[src/rtl/rst_req_pkg.sv]
// rst_req_pkg
// Shared encodings for the reset-request block: FSM states, reset-cause codes,
// and a helper that sizes counters from their length parameters.
// No ports.
package rst_req_pkg;

  typedef enum logic [1:0] {
    StIdle   = 2'd0,
    StAssert = 2'd1,
    StHold   = 2'd2
  } state_e;

  localparam logic [1:0] CauseNone = 2'd0;
  localparam logic [1:0] CauseBtn  = 2'd1;
  localparam logic [1:0] CauseWdt  = 2'd2;
  localparam logic [1:0] CauseSw   = 2'd3;

  // Bits needed to hold 0..n-1; never less than one bit.
  function automatic int unsigned cnt_width(input int unsigned n);
    return (n > 1) ? $clog2(n) : 1;
  endfunction

endpackage

[src/rtl/rst_req_debounce.sv]
// rst_req_debounce
// Two-flop synchronizer followed by a debouncer for an active-low button.
// Ports:
//   clk     - clock
//   rst_n   - asynchronous active-low reset
//   i_in_n  - raw asynchronous input (active-low button)
//   o_level - debounced level (1 = released)
//   o_fall  - one-cycle pulse in the first cycle the debounced level reads 0
module rst_req_debounce
  import rst_req_pkg::*;
#(
  parameter int unsigned DEB_LEN = 50000
) (
  input  logic clk,
  input  logic rst_n,
  input  logic i_in_n,
  output logic o_level,
  output logic o_fall
);

  localparam int unsigned CntW = cnt_width(DEB_LEN);
  localparam logic [CntW-1:0] CntMax = CntW'(DEB_LEN - 1);

  logic [1:0]      r_sync;
  logic [CntW-1:0] r_cnt;
  logic            r_level;
  logic            r_fall;
  logic            w_diff;
  logic            w_done;

  // Count consecutive cycles the synchronized input disagrees with the
  // accepted level; the DEB_LEN-th such cycle commits the new level.
  assign w_diff = r_sync[1] ^ r_level;
  assign w_done = w_diff && (r_cnt == CntMax);

  always_ff @(posedge clk or negedge rst_n) begin
    if (!rst_n) begin
      r_sync  <= 2'b11;
      r_cnt   <= '0;
      r_level <= 1'b1;
      r_fall  <= 1'b0;
    end else begin
      r_sync <= {r_sync[0], i_in_n};
      r_fall <= w_done & ~r_sync[1];
      if (!w_diff) begin
        r_cnt <= '0;
      end else if (w_done) begin
        r_cnt   <= '0;
        r_level <= r_sync[1];
      end else begin
        r_cnt <= r_cnt + CntW'(1);
      end
    end
  end

  assign o_level = r_level;
  assign o_fall  = r_fall;

endmodule

[src/rtl/rst_req.sv]
// rst_req
// Generates a fixed-length active-high reset request from three sources
// (debounced button, watchdog timeout, software request) and records which
// source caused the last request. Must be clocked from the raw oscillator and
// reset from a source independent of o_rst_req.
// Ports:
//   clk        - raw board oscillator clock
//   rst_n      - asynchronous active-low reset
//   i_btn_n    - raw asynchronous user button, active-low
//   i_sw_req   - single-cycle software reset request
//   i_wdt_en   - watchdog enable level
//   i_wdt_kick - single-cycle watchdog reload
//   o_rst_req  - registered active-high reset request
//   o_cause    - registered last cause: 0 none, 1 button, 2 watchdog, 3 software
module rst_req
  import rst_req_pkg::*;
#(
  parameter int unsigned DEB_LEN   = 50000,
  parameter int unsigned PULSE_LEN = 16,
  parameter int unsigned WDT_LEN   = 12000000
) (
  input  logic       clk,
  input  logic       rst_n,
  input  logic       i_btn_n,
  input  logic       i_sw_req,
  input  logic       i_wdt_en,
  input  logic       i_wdt_kick,
  output logic       o_rst_req,
  output logic [1:0] o_cause
);

  localparam int unsigned PcntW = cnt_width(PULSE_LEN);
  localparam int unsigned WdtW  = cnt_width(WDT_LEN);
  localparam logic [PcntW-1:0] PulseMax = PcntW'(PULSE_LEN - 1);
  localparam logic [WdtW-1:0]  WdtMax   = WdtW'(WDT_LEN - 1);

  state_e           r_state;
  state_e           w_state_nxt;
  logic [PcntW-1:0] r_pcnt;
  logic [PcntW-1:0] w_pcnt_nxt;
  logic [WdtW-1:0]  r_wdt_cnt;
  logic [WdtW-1:0]  w_wdt_nxt;
  logic [1:0]       r_cause;
  logic [1:0]       w_cause_nxt;
  logic             r_rst_req;
  logic             w_rst_req_nxt;
  logic             w_btn_level;
  logic             w_btn_fall;
  logic             w_wdt_fire;
  logic             w_idle;

  rst_req_debounce #(
    .DEB_LEN (DEB_LEN)
  ) u_debounce (
    .clk     (clk),
    .rst_n   (rst_n),
    .i_in_n  (i_btn_n),
    .o_level (w_btn_level),
    .o_fall  (w_btn_fall)
  );

  assign w_idle = (r_state == StIdle);

  // A kick in the expiry cycle suppresses the event.
  assign w_wdt_fire = w_idle && i_wdt_en && !i_wdt_kick && (r_wdt_cnt == WdtMax);

  always_comb begin
    w_wdt_nxt = r_wdt_cnt;
    if (!w_idle || !i_wdt_en || i_wdt_kick || w_wdt_fire) begin
      w_wdt_nxt = '0;
    end else begin
      w_wdt_nxt = r_wdt_cnt + WdtW'(1);
    end
  end

  always_comb begin
    w_state_nxt = r_state;
    w_pcnt_nxt  = r_pcnt;
    w_cause_nxt = r_cause;
    case (r_state)
      StIdle: begin
        if (w_btn_fall || w_wdt_fire || i_sw_req) begin
          w_state_nxt = StAssert;
          w_pcnt_nxt  = PulseMax;
          // Fixed priority: button, then watchdog, then software.
          if (w_btn_fall) begin
            w_cause_nxt = CauseBtn;
          end else if (w_wdt_fire) begin
            w_cause_nxt = CauseWdt;
          end else begin
            w_cause_nxt = CauseSw;
          end
        end
      end
      StAssert: begin
        if (r_pcnt == '0) begin
          w_state_nxt = StHold;
        end else begin
          w_pcnt_nxt = r_pcnt - PcntW'(1);
        end
      end
      StHold: begin
        // Wait for the button to be released so a held button yields one pulse.
        if (w_btn_level) begin
          w_state_nxt = StIdle;
        end
      end
      default: begin
        w_state_nxt = StIdle;
      end
    endcase
    w_rst_req_nxt = (w_state_nxt == StAssert);
  end

  always_ff @(posedge clk or negedge rst_n) begin
    if (!rst_n) begin
      r_state   <= StIdle;
      r_pcnt    <= '0;
      r_wdt_cnt <= '0;
      r_cause   <= CauseNone;
      r_rst_req <= 1'b0;
    end else begin
      r_state   <= w_state_nxt;
      r_pcnt    <= w_pcnt_nxt;
      r_wdt_cnt <= w_wdt_nxt;
      r_cause   <= w_cause_nxt;
      r_rst_req <= w_rst_req_nxt;
    end
  end

  assign o_rst_req = r_rst_req;
  assign o_cause   = r_cause;

endmodule

[config.mk]
export PLATFORM = ihp-sg13g2
export DESIGN_NAME = rst_req
export DESIGN_NICKNAME = d
export VERILOG_FILES = /design/src/rtl/rst_req_pkg.sv /design/src/rtl/rst_req_debounce.sv /design/src/rtl/rst_req.sv
export SDC_FILE = /design/constraint.sdc
export NUM_CORES = 1
export LEC_CHECK = 0
export BUFFER_PORTS_ARGS = -buffer_cell sg13g2_buf_2
export CAP_MARGIN = 10
export CELL_PAD_IN_SITES_DETAIL_PLACEMENT = 2
export CELL_PAD_IN_SITES_GLOBAL_PLACEMENT = 2
export CORE_MARGIN = 24
export CORE_UTILIZATION = 42
export CTS_CLUSTER_SIZE = 6
export DETAILED_ROUTE_END_ITERATION = 16
export PLACE_DENSITY = 0.83
export SYNTH_ARGS = -nofsm -noshare
export SYNTH_HDL_FRONTEND = slang
export SYNTH_SLANG_ARGS = --single-unit
[constraint.sdc]
create_clock -name clk -period 1.65 [get_ports clk]
set_clock_uncertainty 0.2 [all_clocks]
set_input_delay 0 -clock clk [delete_from_list [all_inputs] [get_ports clk]]
set_output_delay 0 -clock clk [all_outputs]
set_load 0.03 [all_outputs]
# Word level (Yosys, flattened, before mapping)

Cells that the tools add are included.

Logic and storage cells: 52
Register bits: 53
Output and inout port bits: 3
Input port bits: 6

Reduce and logical (&&, ||, !) cells: 18
$add $sub $neg: 3
Muxes and demuxes: 12
Bitwise logic cells: 3
Equality and inequality tests: 7

Operators with widths:

| cell                                              | number |
|---|---|
| 2-to-1 mux 16 bit                                 | 2 |
| adder 24 x 1 -> 24 bit (second input constant)    | 1 |
| == test 24 bit (second input constant)            | 1 |
| 2-to-1 mux 24 bit                                 | 1 |
| adder 16 x 1 -> 16 bit (second input constant)    | 1 |
| == test 16 bit (second input constant)            | 1 |
| 2-to-1 mux 2 bit                                  | 4 |
| 2-to-1 mux 4 bit                                  | 2 |
| one-hot mux 4 bit (2 select lines)                | 1 |
| one-hot mux 2 bit (3 select lines)                | 1 |
| logical OR 1 bit                                  | 5 |
| == test 2 x 1 -> 1 bit (second input constant)    | 2 |
| logical AND 1 bit                                 | 4 |
| zero test 4 bit                                   | 1 |
| AND reduction 2 bit                               | 2 |
| subtractor 4 x 1 -> 4 bit (second input constant) | 1 |
| zero test 1 bit                                   | 3 |
| AND reduction 3 bit                               | 1 |
| == test 2 bit (second input constant)             | 1 |
| zero test 2 bit                                   | 1 |
| != test 2 x 1 -> 1 bit (second input constant)    | 1 |
| != test 2 bit (second input constant)             | 1 |
| nonzero test 2 bit                                | 1 |
| AND 1 bit                                         | 1 |
| other kinds (3)                                   | 3 |

# Logic depth before layout (Yosys ltp)

Gate-level depths: netlist of the first run.

Depth after elaboration: 9
Depth in mapped cells: 6
Mapped depth without buffers: 4

# Modules after synthesis

From an unflattened synthesis of the first run, not the netlist that was laid out.

Cell total of the unflattened synthesis: 275
Area, all modules: 4775.5 um^2

Modules (own cells, without submodules):

| module           | area an instance (um^2) | times used | seq. area each (um^2) | cells an instance |
|---|---|---|---|---|
| rst_req          | 3046.3                  | 1          | 1567.6                | 180 |
| rst_req_debounce | 1729.1                  | 1          | 979.8                 | 95 |

# Worst setup path after synthesis of the first run

No wires, ideal clock.

Path type: register to register
From: register, netlist name o_rst_req
To: register r_rst_req, in the netlist o_rst_req
Data arrival time: 1.110 ns
Path slack: 0.202 ns
Data required time: 1.312 ns
Path buffers: 2
Cell stages (with the launch flop): 7
Path through: dfrbpq_1 > buf_2 > nor2_1 > nand3b_1 > buf_1 > or4_1 > a221oi_1

RTL lines:

| element                | line           | text |
|---|---|---|
| end signal: assignment | rst_req.sv:127 | `r_rst_req <= w_rst_req_nxt;` |
| end: declaration       | rst_req.sv:45  | `logic r_rst_req;` |

# Worst setup path after layout of the first run

From: register r_wdt_cnt[6]
To: register r_wdt_cnt[19]

Word-level cells in the longest chain between the ends: 4

RTL lines:

| element                                                        | line           | text |
|---|---|---|
| start: declaration                                             | rst_req.sv:41  | `logic [WdtW-1:0] r_wdt_cnt;` |
| start signal: assignment                                       | rst_req.sv:125 | `r_wdt_cnt <= w_wdt_nxt;` |
| branches (longest 3 deep; another with adder 24 x 1 -> 24 bit) | -              |  |
| 2-to-1 mux 24 bit *                                            | rst_req.sv:69  | `if (!w_idle \|\| !i_wdt_en \|\| i_wdt_kick \|\| w_wdt_fire) begin` |
| via w_wdt_nxt[19]                                              | rst_req.sv:42  | `logic [WdtW-1:0] w_wdt_nxt;` |

Mark *: on every way through the listed nets, which the timed path passes.
A chain may end at the register's enable or synchronous reset.

==> flow_metrics.env, run 1 <==
export IMPL_status="complete, but fails checks"
export IMPL_violations="hold timing"
export IMPL_die_x_um=155
export IMPL_path_class="register to register"
export IMPL_grt_setup_unrepaired="no"
export IMPL_drive_above_1_share_pct=6.35
export IMPL_clockBufferDepth=2
export IMPL_cts_tree="done"
export IMPL_cts_buffers=9
export IMPL_track_usage_pct=5.47
export IMPL_gp_congestion=0.489
export IMPL_hold_end="u_debounce.r_sync[1]"
export IMPL_dp_hpwl_um=6330
export IMPL_p_total_mw=2.63
export IMPL_drc=0
export IMPL_totalWireLength_um=9080
export IMPL_clock_latency_ns=0.24
export IMPL_routedWlPerCell_um=28.8
export IMPL_crit_path_start_kind="register"
export IMPL_wl_metal3_um=3860
export IMPL_whs_path_depth=0
export IMPL_ant_nets=0
export IMPL_rows=27
export IMPL_io_buffers=8
export IMPL_r2r_start="r_wdt_cnt[6]"
export IMPL_drt_iter0_drc=137
export IMPL_netlist_area_mm2=0.00480
export IMPL_diodes=0
export IMPL_min_period_ns=1.53
export IMPL_antenna_found_initial=0
export IMPL_timing_final_ws_setup_ns=0.116
export IMPL_ys_seq_area_share_pct=53.1
export IMPL_ios=9
export IMPL_place_ws_ns=0.0949
export IMPL_start_util_pct=44.1
export IMPL_synth_cells=271
export IMPL_die_h_um=155
export IMPL_cp_max_fo=7
export IMPL_ys_warnings_count=1
export IMPL_ys_flop_type="dfrbpq_1"
export IMPL_clock_sinks=52
export IMPL_grt_pass1_wl_um=15200
export IMPL_syn_to_final_growth_pct=8.89
export IMPL_clock_fmax_mhz=652
export IMPL_vias=2199
export IMPL_synth_fp_nets=277
export IMPL_power_density_mw_per_mm2=503
export IMPL_yosysUniqueCellTypes=29
export IMPL_dr_wl_metal4_um=78
export IMPL_drv_fanout=0
export IMPL_hold_class="register to register"
export IMPL_grt_overflow=0
export IMPL_wl_metal2_um=5140
export IMPL_whs_ns=-0.000814
export IMPL_htreeDepth=3
export IMPL_viasPerCell=6.98
export IMPL_tightest_slew_ns=0.375
export IMPL_cap_violations=0
export IMPL_setup_viol=0
export IMPL_power_leakage_nw=367
export IMPL_grt_max_degree=9
export IMPL_min_from="u_debounce.r_sync[0]"
export IMPL_end_kind="register"
export IMPL_cp_required_ns=1.55
export IMPL_timing_setup_tns_ns=0
export IMPL_core_mm2=0.0109
export IMPL_timing_hold_violations_final=1
export IMPL_r2r_end="r_wdt_cnt[19]"
export IMPL_ys_ff_latch=52
export IMPL_vdd_drop_max_uv=4000
export IMPL_num_nets_final=319
export IMPL_period_share_pct=93.0
export IMPL_nWellTaps=0
export IMPL_critPathArrivalTime_ns=1.43
export IMPL_r2r_slack_ns=0.12
export IMPL_die_area_mm2=0.0240
export IMPL_grt_pass1_vias=2367
export IMPL_dr_pass1_iters=4
export IMPL_clk_pin_slew_ns=0.05
export IMPL_slew_headroom_pct=85.0
export IMPL_cts_root_buf="buf_4"
export IMPL_syn_avg_cell_area_um2=17.7
export IMPL_slew_viol_final=0
export IMPL_reg2reg_depth=5
==> metal layers <==
metal / GRT usage [%] / vias up / part of all wire (%)
Metal2: 14.7 / 1078 / 57
Metal5: 0 / - / 0
Metal3: 7.94 / 21 / 43
Metal1: - / 1100 / -
Metal4: 0 / 0 / 0.86
==> through the flow <==
stage,cells,hold WS [ns],utilization [%],cell area [µm²]
detailed placement,294,-0.0819,45.5,4950
floorplan,271,-0.149,-,4800
CTS,312,0.00141,47.7,5190
global route,315,0.00599,48.0,5220
finish,315,-0.000814,48.0,5220
global placement,294,-0.0888,45.5,4950
==> report_power, final <==
part,total (mW),internal [mW],switching (mW)
Sequential,1.87,1.81,0.0584
Clock,0.487,0.208,0.278
Combinational,0.266,0.106,0.159
Total,2.63,2.13,0.496
==> critical path, stage by stage (launching register included) <==
cell and delay [ns]:
dfrbpq_1 0.24, nand4_1 0.19, or4_1 0.32, buf_1 0.16, or3_1 0.16, a221oi_1 0.13
==> cell usage after synthesis, types with 2 or more instances <==
| master | number | area (µm²) |
|---|---|---|
| xor2_1 | 10 | 145 |
| nand3b_1 | 2 | 25.4 |
| inv_1 | 11 | 59.9 |
| nor2b_1 | 2 | 18.1 |
| or4_1 | 4 | 58.1 |
| nand3_1 | 10 | 90.7 |
| nor2_1 | 29 | 210 |
| nand2_1 | 15 | 109 |
| a21oi_1 | 7 | 63.5 |
| nand4_1 | 15 | 163 |
| nor3_1 | 23 | 209 |
| nand2b_1 | 3 | 27.2 |
| nor4_1 | 11 | 120 |
| and4_1 | 3 | 43.5 |
| a21o_1 | 3 | 38.1 |
| o21ai_1 | 11 | 99.8 |
| and3_1 | 3 | 38.1 |
| or3_1 | 8 | 102 |
| xnor2_1 | 21 | 305 |
| buf_1 | 9 | 65.3 |
| or2_1 | 3 | 27.2 |
| a221oi_1 | 10 | 145 |
| dfrbpq_1 | 52 | 2550 |
==> how the worst max path moves through the flow <==
stage	from	slack [ns]	to	cells after the start
after global placement	r_wdt_cnt[0]	0.13	r_wdt_cnt[12]	5
final	r_wdt_cnt[6]	0.12	r_wdt_cnt[19]	5
after global routing	r_wdt_cnt[5]	0.005	r_wdt_cnt[22]	5
after detailed placement	r_wdt_cnt[1]	0.09	r_wdt_cnt[12]	5
after floorplan	o_rst_req	0.20	o_rst_req	6
after CTS	r_wdt_cnt[0]	0.01	r_wdt_cnt[12]	5
==> placed cells by master (no fill, tap or decap), drive strengths merged, types with 4 or more instances in the layout <==
cell type and n:
inv 15, nand2 15, or4 4, a21oi 7, o21ai 11, xor2 10
nor4 11, buf 47, dlygate4sd3 5, nand4 15, nand3 10, nor2 29
xnor2 21, nor3 23, a221oi 10, or3 8, dfrbpq 52
==> flip-flops by register name (all words and copies together), names as in the netlist <==
| name | count |
|---|---|
| u_debounce.o_fall | 1 |
| r_wdt_cnt | 24 |
| u_debounce.r_cnt | 16 |
| r_pcnt | 4 |
| u_debounce.r_sync | 2 |
| o_cause | 2 |
| r_state | 1 |
| u_debounce.o_level | 1 |
| o_rst_req | 1 |
==> timing repair <==
action	CTS	global route
endpoints found under the hold margin	21	0
resized for setup	0	2
hold buffers	5	0
setup endpoints to repair	0	13
setup buffers	0	3
==> cell type report <==
class / count / area [µm²]
clock buffers: 9 / 131
clock inverters: 4 / 21.8
fillers: 684 / 5650
inverters: 11 / 59.9
multi-input cells: 196 / 2090
flip-flops and latches: 52 / 2550
repair buffers: 43 / 374
==> logic make-up after synthesis <==
logic type	synth area share, %
buf+inv	3.59
xor+xnor	9.38
compound gates	7.45
simple gates	26.1
flops	53.1
mux	0.378
Note: power is estimated with default switching activity, not from simulation.
==> run 2, diff against run 1 <==
CORE_UTILIZATION = 43   (was 42)
CTS_BUF_LIST = sg13g2_buf_8   (was default)
PLACE_DENSITY = 0.85   (was 0.83)
RECOVER_POWER = 25   (was default)
==> flow_metrics.env, run 2 (same netlist as run 1, synthesis figures left out) <==
export IMPL_syn_to_final_growth_pct=10.6
export IMPL_seqPwrFrac_pct=65.3
export IMPL_diodes=0
export IMPL_totalWireLength_um=8750
export IMPL_status="finished, final reports clean"
export IMPL_vdd_drop_max_uv=4170
export IMPL_reg_top3="r_wdt_cnt: 24 flops, u_debounce.r_cnt: 16 flops, r_pcnt: 4 flops"
export IMPL_grt_pass1_vias=2332
export IMPL_slew_viol_final=0
export IMPL_power_leakage_nw=355
export IMPL_gp_congestion=0.484
export IMPL_nWellTaps=0
export IMPL_die_h_um=154
export IMPL_vias=2124
export IMPL_r2r_slack_ns=0.12
export IMPL_largest_register_ffs=24
export IMPL_switching_share_pct=19.0
export IMPL_timing_final_ws_setup_ns=0.120
export IMPL_pwr_share_comb_pct=9.2
export IMPL_core_mm2=0.0108
export IMPL_cts_root_buf="buf_8"
export IMPL_regArea_mm2=0.00255
export IMPL_path_class="register to register"
export IMPL_cap_violations=0
export IMPL_postCtsResizedCells=0
export IMPL_min_period_ns=1.53
export IMPL_multi_input_area_mm2=0.00208
export IMPL_timing_setup_tns_ns=0
export IMPL_intPower_mw=2.33
export IMPL_drive_above_1_share_pct=4.43
export IMPL_whs_ns=0.00208
export IMPL_hold_class="register to register"
export IMPL_p_total_mw=2.88
export IMPL_metal2_usage_pct=14.5
export IMPL_drv_fanout=0
export IMPL_grtUsagemetal3_pct=7.78
export IMPL_place_ws_ns=0.118
export IMPL_fillCellCount=685
export IMPL_clk_pin_slew_ns=0.03
export IMPL_cp_required_ns=1.48
export IMPL_clock_sinks=52
export IMPL_grt_busiest_layer="Metal2"
export IMPL_drc=0
export IMPL_antenna_found_initial=0
export IMPL_critPathArrivalTime_ns=1.36
export IMPL_start_util_pct=44.5
export IMPL_grt_setup_unrepaired="no"
export IMPL_die_x_um=154
export IMPL_ant_nets=0
export IMPL_io_buffers=8
export IMPL_grt_pass1_wl_um=14800
export IMPL_p_switching_uw=547
export IMPL_viasPerCell=6.72
export IMPL_cts_tree="done"
export IMPL_use_metal4_pct=0
export IMPL_dp_hpwl_um=6410
export IMPL_dr_pass1_iters=4
export IMPL_layoutNonFillerInstCount=316
export IMPL_die_area_mm2=0.0236
export IMPL_cp_max_fo=8
export IMPL_tightest_slew_ns=0.438
export IMPL_track_usage_pct=5.36
export IMPL_setup_viol=0
export IMPL_power_density_mw_per_mm2=543
export IMPL_drt_iter0_drc=109
export IMPL_period_share_pct=92.7
export IMPL_clock_latency_ns=0.18
export IMPL_slew_headroom_pct=82.5
export IMPL_cts_buffers=9
export IMPL_final_common_cell="dfrbpq_1"
export IMPL_grt_overflow=0
export IMPL_clockBufferDepth=2
export IMPL_final_cell_mix="dfrbpq_1, buf_1, nor2_1, nor3_1, xnor2_1"
export IMPL_end_kind="register"
export IMPL_registers_top_by_ff_count="r_wdt_cnt"
export IMPL_routedWlPerCell_um=27.7
export IMPL_clkPwrFrac_pct=25.5
export IMPL_htreeDepth=3
export IMPL_rows=27
export IMPL_grt_max_degree=9
export IMPL_ios=9
export IMPL_num_nets_final=320
export IMPL_timing_hold_violations_final=0
export IMPL_clock_fmax_mhz=653
export IMPL_crit_path_start_kind="register"
export IMPL_place_inst=298
-- run 2: cell count changes in the layout (fill, tap and decap cells not counted) --
cell / before / now
dfrbpq_1: 51 / 52
nor4_1: 10 / 11
dfrbpq_2: 1 / 0
buf_1: 29 / 34
buf_8: 0 / 10
nor4_2: 1 / 0
buf_2: 9 / 4
buf_4: 9 / 0
-- run 2: worst paths after layout --
path                                       from                    to  cells past startpoint
setup / recovery                   r_wdt_cnt[4]         r_wdt_cnt[20]                      5
hold / removal             u_debounce.r_sync[0]  u_debounce.r_sync[1]                      0
setup reg to reg                   r_wdt_cnt[4]         r_wdt_cnt[20]                      5
hold reg to reg            u_debounce.r_sync[0]  u_debounce.r_sync[1]                      0
max in group asynchronous                 rst_n             r_pcnt[2]                      4
min in group asynchronous                 rst_n   u_debounce.r_cnt[0]                      2
-- run 2: through the flow --
stage | util, % | instance area, µm²
2_1_floorplan | - | 4800
3_3_place_gp | 46.4 | 5000
3_5_place_dp | 46.4 | 5000
4_1_cts | 49.3 | 5310
5_1_grt | 49.2 | 5310
6_report | 49.2 | 5310
-- run 2: power groups by stage --
stage	Combinational [mW]	Sequential, mW	Clock [mW]
3_5_place_dp	0.260	1.90	0
3_3_place_gp	0.249	1.89	0
4_1_cts	0.274	1.88	0.751
6_report	0.265	1.88	0.735
5_1_grt	0.300	1.89	0.809
2_1_floorplan	0.148	1.90	0
-- run 2: layer usage --
layer	share of wire (%)	vias up	wire [µm]
Metal5	0	-	0
Metal3	42	20	3700
Metal4	0.79	0	69
Metal2	57	1004	4970
Metal1	-	1100	-
-- run 2: area by class of cell --
cell class,count,area share (%)
clock buffer,9,4.00
clock inverter,4,0.410
sequential,52,48.0
inverter,11,1.13
timing repair buffer,44,7.32
multi-input combinational,196,39.1
-- run 2: timing repair --
item / CTS / global route
hold endpoints to repair: 10 / 0
hold buffers: 5 / 0
setup buffers: 0 / 0
-- run 2: worst max-delay path, cell delays in order, from the launching register on --
cell and delay, ns:
dfrbpq_1 0.24, nand4_1 0.17, or4_1 0.27, buf_1 0.17, or3_1 0.18, a221oi_1 0.15
==> run 3, diff against run 2 <==
==> constraint.sdc (replaced) <==
create_clock -name clk -period 1.65 [get_ports clk]
set_clock_uncertainty 0.2 [all_clocks]
set_input_delay 0.33 -clock clk [delete_from_list [all_inputs] [get_ports clk]]
set_output_delay 0.33 -clock clk [all_outputs]
set_load 0.03 [all_outputs]
==> flow_metrics.env, run 3 (same netlist as run 1, synthesis figures left out) <==
export IMPL_drt_iter0_drc=99
export IMPL_dr_wl_metal4_um=142
export IMPL_largest_register_ffs=24
export IMPL_drv_fanout=0
export IMPL_timing_final_ws_setup_ns=0.171
export IMPL_power_leakage_nw=360
export IMPL_critPathMaxStageDelay_ns=0.32
export IMPL_die_h_um=154
export IMPL_timing_setup_tns_ns=0
export IMPL_diodes=0
export IMPL_min_period_ns=1.48
export IMPL_whs_path_depth=2
export IMPL_grt_pass1_vias=2332
export IMPL_place_ws_ns=0.175
export IMPL_die_area_mm2=0.0236
export IMPL_place_inst=294
export IMPL_crit_path_top_delay_cell="nor4_1"
export IMPL_rows=27
export IMPL_wl_metal3_um=3610
export IMPL_clockBufferDepth=2
export IMPL_track_usage_pct=5.39
export IMPL_cp_cell_sequence="nor2b_1, nand4_1, nor4_1, buf_1, nor3_1"
export IMPL_core_mm2=0.0108
export IMPL_drive_above_1_share_pct=5.52
export IMPL_clk_pin_slew_ns=0.03
export IMPL_timing_hold_violations_final=0
export IMPL_start_util_pct=44.5
export IMPL_status="finished, final reports clean"
export IMPL_viasPerCell=6.93
export IMPL_syn_to_final_growth_pct=8.48
export IMPL_critPathArrivalTime_ns=1.33
export IMPL_registers_top_by_ff_count="r_wdt_cnt"
export IMPL_reg_top3="r_wdt_cnt: 24 flops, u_debounce.r_cnt: 16 flops, r_pcnt: 4 flops"
export IMPL_cts_buffers=9
export IMPL_slew_headroom_pct=85.2
export IMPL_tightest_slew_ns=0.371
export IMPL_gp_congestion=0.485
export IMPL_grt_pass1_wl_um=14700
export IMPL_hold_class="input pin to register"
export IMPL_cts_tree="done"
export IMPL_num_nets_final=312
export IMPL_vias=2135
export IMPL_nWellTaps=0
export IMPL_cts_root_buf="buf_8"
export IMPL_die_x_um=154
export IMPL_cp_required_ns=1.51
export IMPL_totalWireLength_um=8640
export IMPL_clock_fmax_mhz=676
export IMPL_vdd_drop_max_uv=4050
export IMPL_io_buffers=8
export IMPL_cap_violations=0
export IMPL_crit_path_start_kind="register"
export IMPL_cp_max_fo=6
export IMPL_setup_viol=0
export IMPL_path_class="register to register"
export IMPL_antenna_found_initial=0
export IMPL_ant_nets=0
export IMPL_end_kind="register"
export IMPL_clock_sinks=52
export IMPL_grt_setup_unrepaired="no"
export IMPL_final_common_cell="dfrbpq_1"
export IMPL_htreeDepth=3
export IMPL_power_density_mw_per_mm2=550
export IMPL_slew_viol_final=0
export IMPL_period_share_pct=89.6
export IMPL_dr_pass1_iters=4
export IMPL_dp_hpwl_um=6390
export IMPL_grt_max_degree=9
export IMPL_clock_latency_ns=0.18
export IMPL_final_cell_mix="dfrbpq_1, nor2_1, buf_1, nor3_1, xnor2_1"
export IMPL_drc=0
export IMPL_wl_metal2_um=4890
export IMPL_routedWlPerCell_um=28.1
export IMPL_fillCellCount=683
export IMPL_reg2reg_depth=5
export IMPL_p_total_mw=2.86
export IMPL_ios=9
export IMPL_whs_ns=0.0573
export IMPL_layoutNonFillerInstCount=308
export IMPL_grt_overflow=0
-- run 3: final timing paths --
path,start,end,slack (ns)
max,r_wdt_cnt[9],r_wdt_cnt[10],0.17
min,i_btn_n,u_debounce.r_sync[0],0.06
max reg2reg,r_wdt_cnt[9],r_wdt_cnt[10],0.17
min reg2reg,u_debounce.r_sync[1],u_debounce.o_fall,0.10
max in group asynchronous,rst_n,r_pcnt[1],0.53
min in group asynchronous,rst_n,r_wdt_cnt[16],0.24
-- run 3: critical path, delay by kind of cell, from the launching register on --
kind	cells	cell delay [ns]
buffers and inverters	1	0.22
flip-flops	1	0.25
AND/OR/NAND/NOR	4	0.68
-- run 3: power by group --
group	internal (mW)	switching, mW
clock network	0.409	0.319
registers	1.82	0.0634
logic	0.0988	0.150
-- run 3: layout make-up --
cell class / instances / area (µm²) / share of cell area [%]
sequential: 52 / 2550 / 49.0
clock buffer: 9 / 212 / 4.08
inverter: 11 / 59.9 / 1.15
clock inverter: 4 / 21.8 / 0.419
timing repair buffer: 36 / 285 / 5.48
multi-input combinational: 196 / 2080 / 39.9
-- run 3: stage by stage --
step,util [%],instance area (µm²)
final,48.3,5200
after global routing,48.3,5200
after CTS,48.3,5210
after detailed placement,46.0,4960
after global placement,46.0,4960
after floorplan,-,4800
-- run 3: repair_timing --
| action | CTS | global route |
|---|---|---|
| setup buffers | 0 | 0 |
| hold buffers | 1 | 0 |
| gates resized for setup | 0 | 0 |
| hold endpoints to repair | 1 | 0 |
-- run 3: per-layer routing --
metal	GRT usage (%)	up-vias	part of all wire [%]
Metal1	-	1088	-
Metal5	0	-	0
Metal2	14.6	1015	57
Metal3	7.70	32	42
Metal4	0.0576	0	1.6
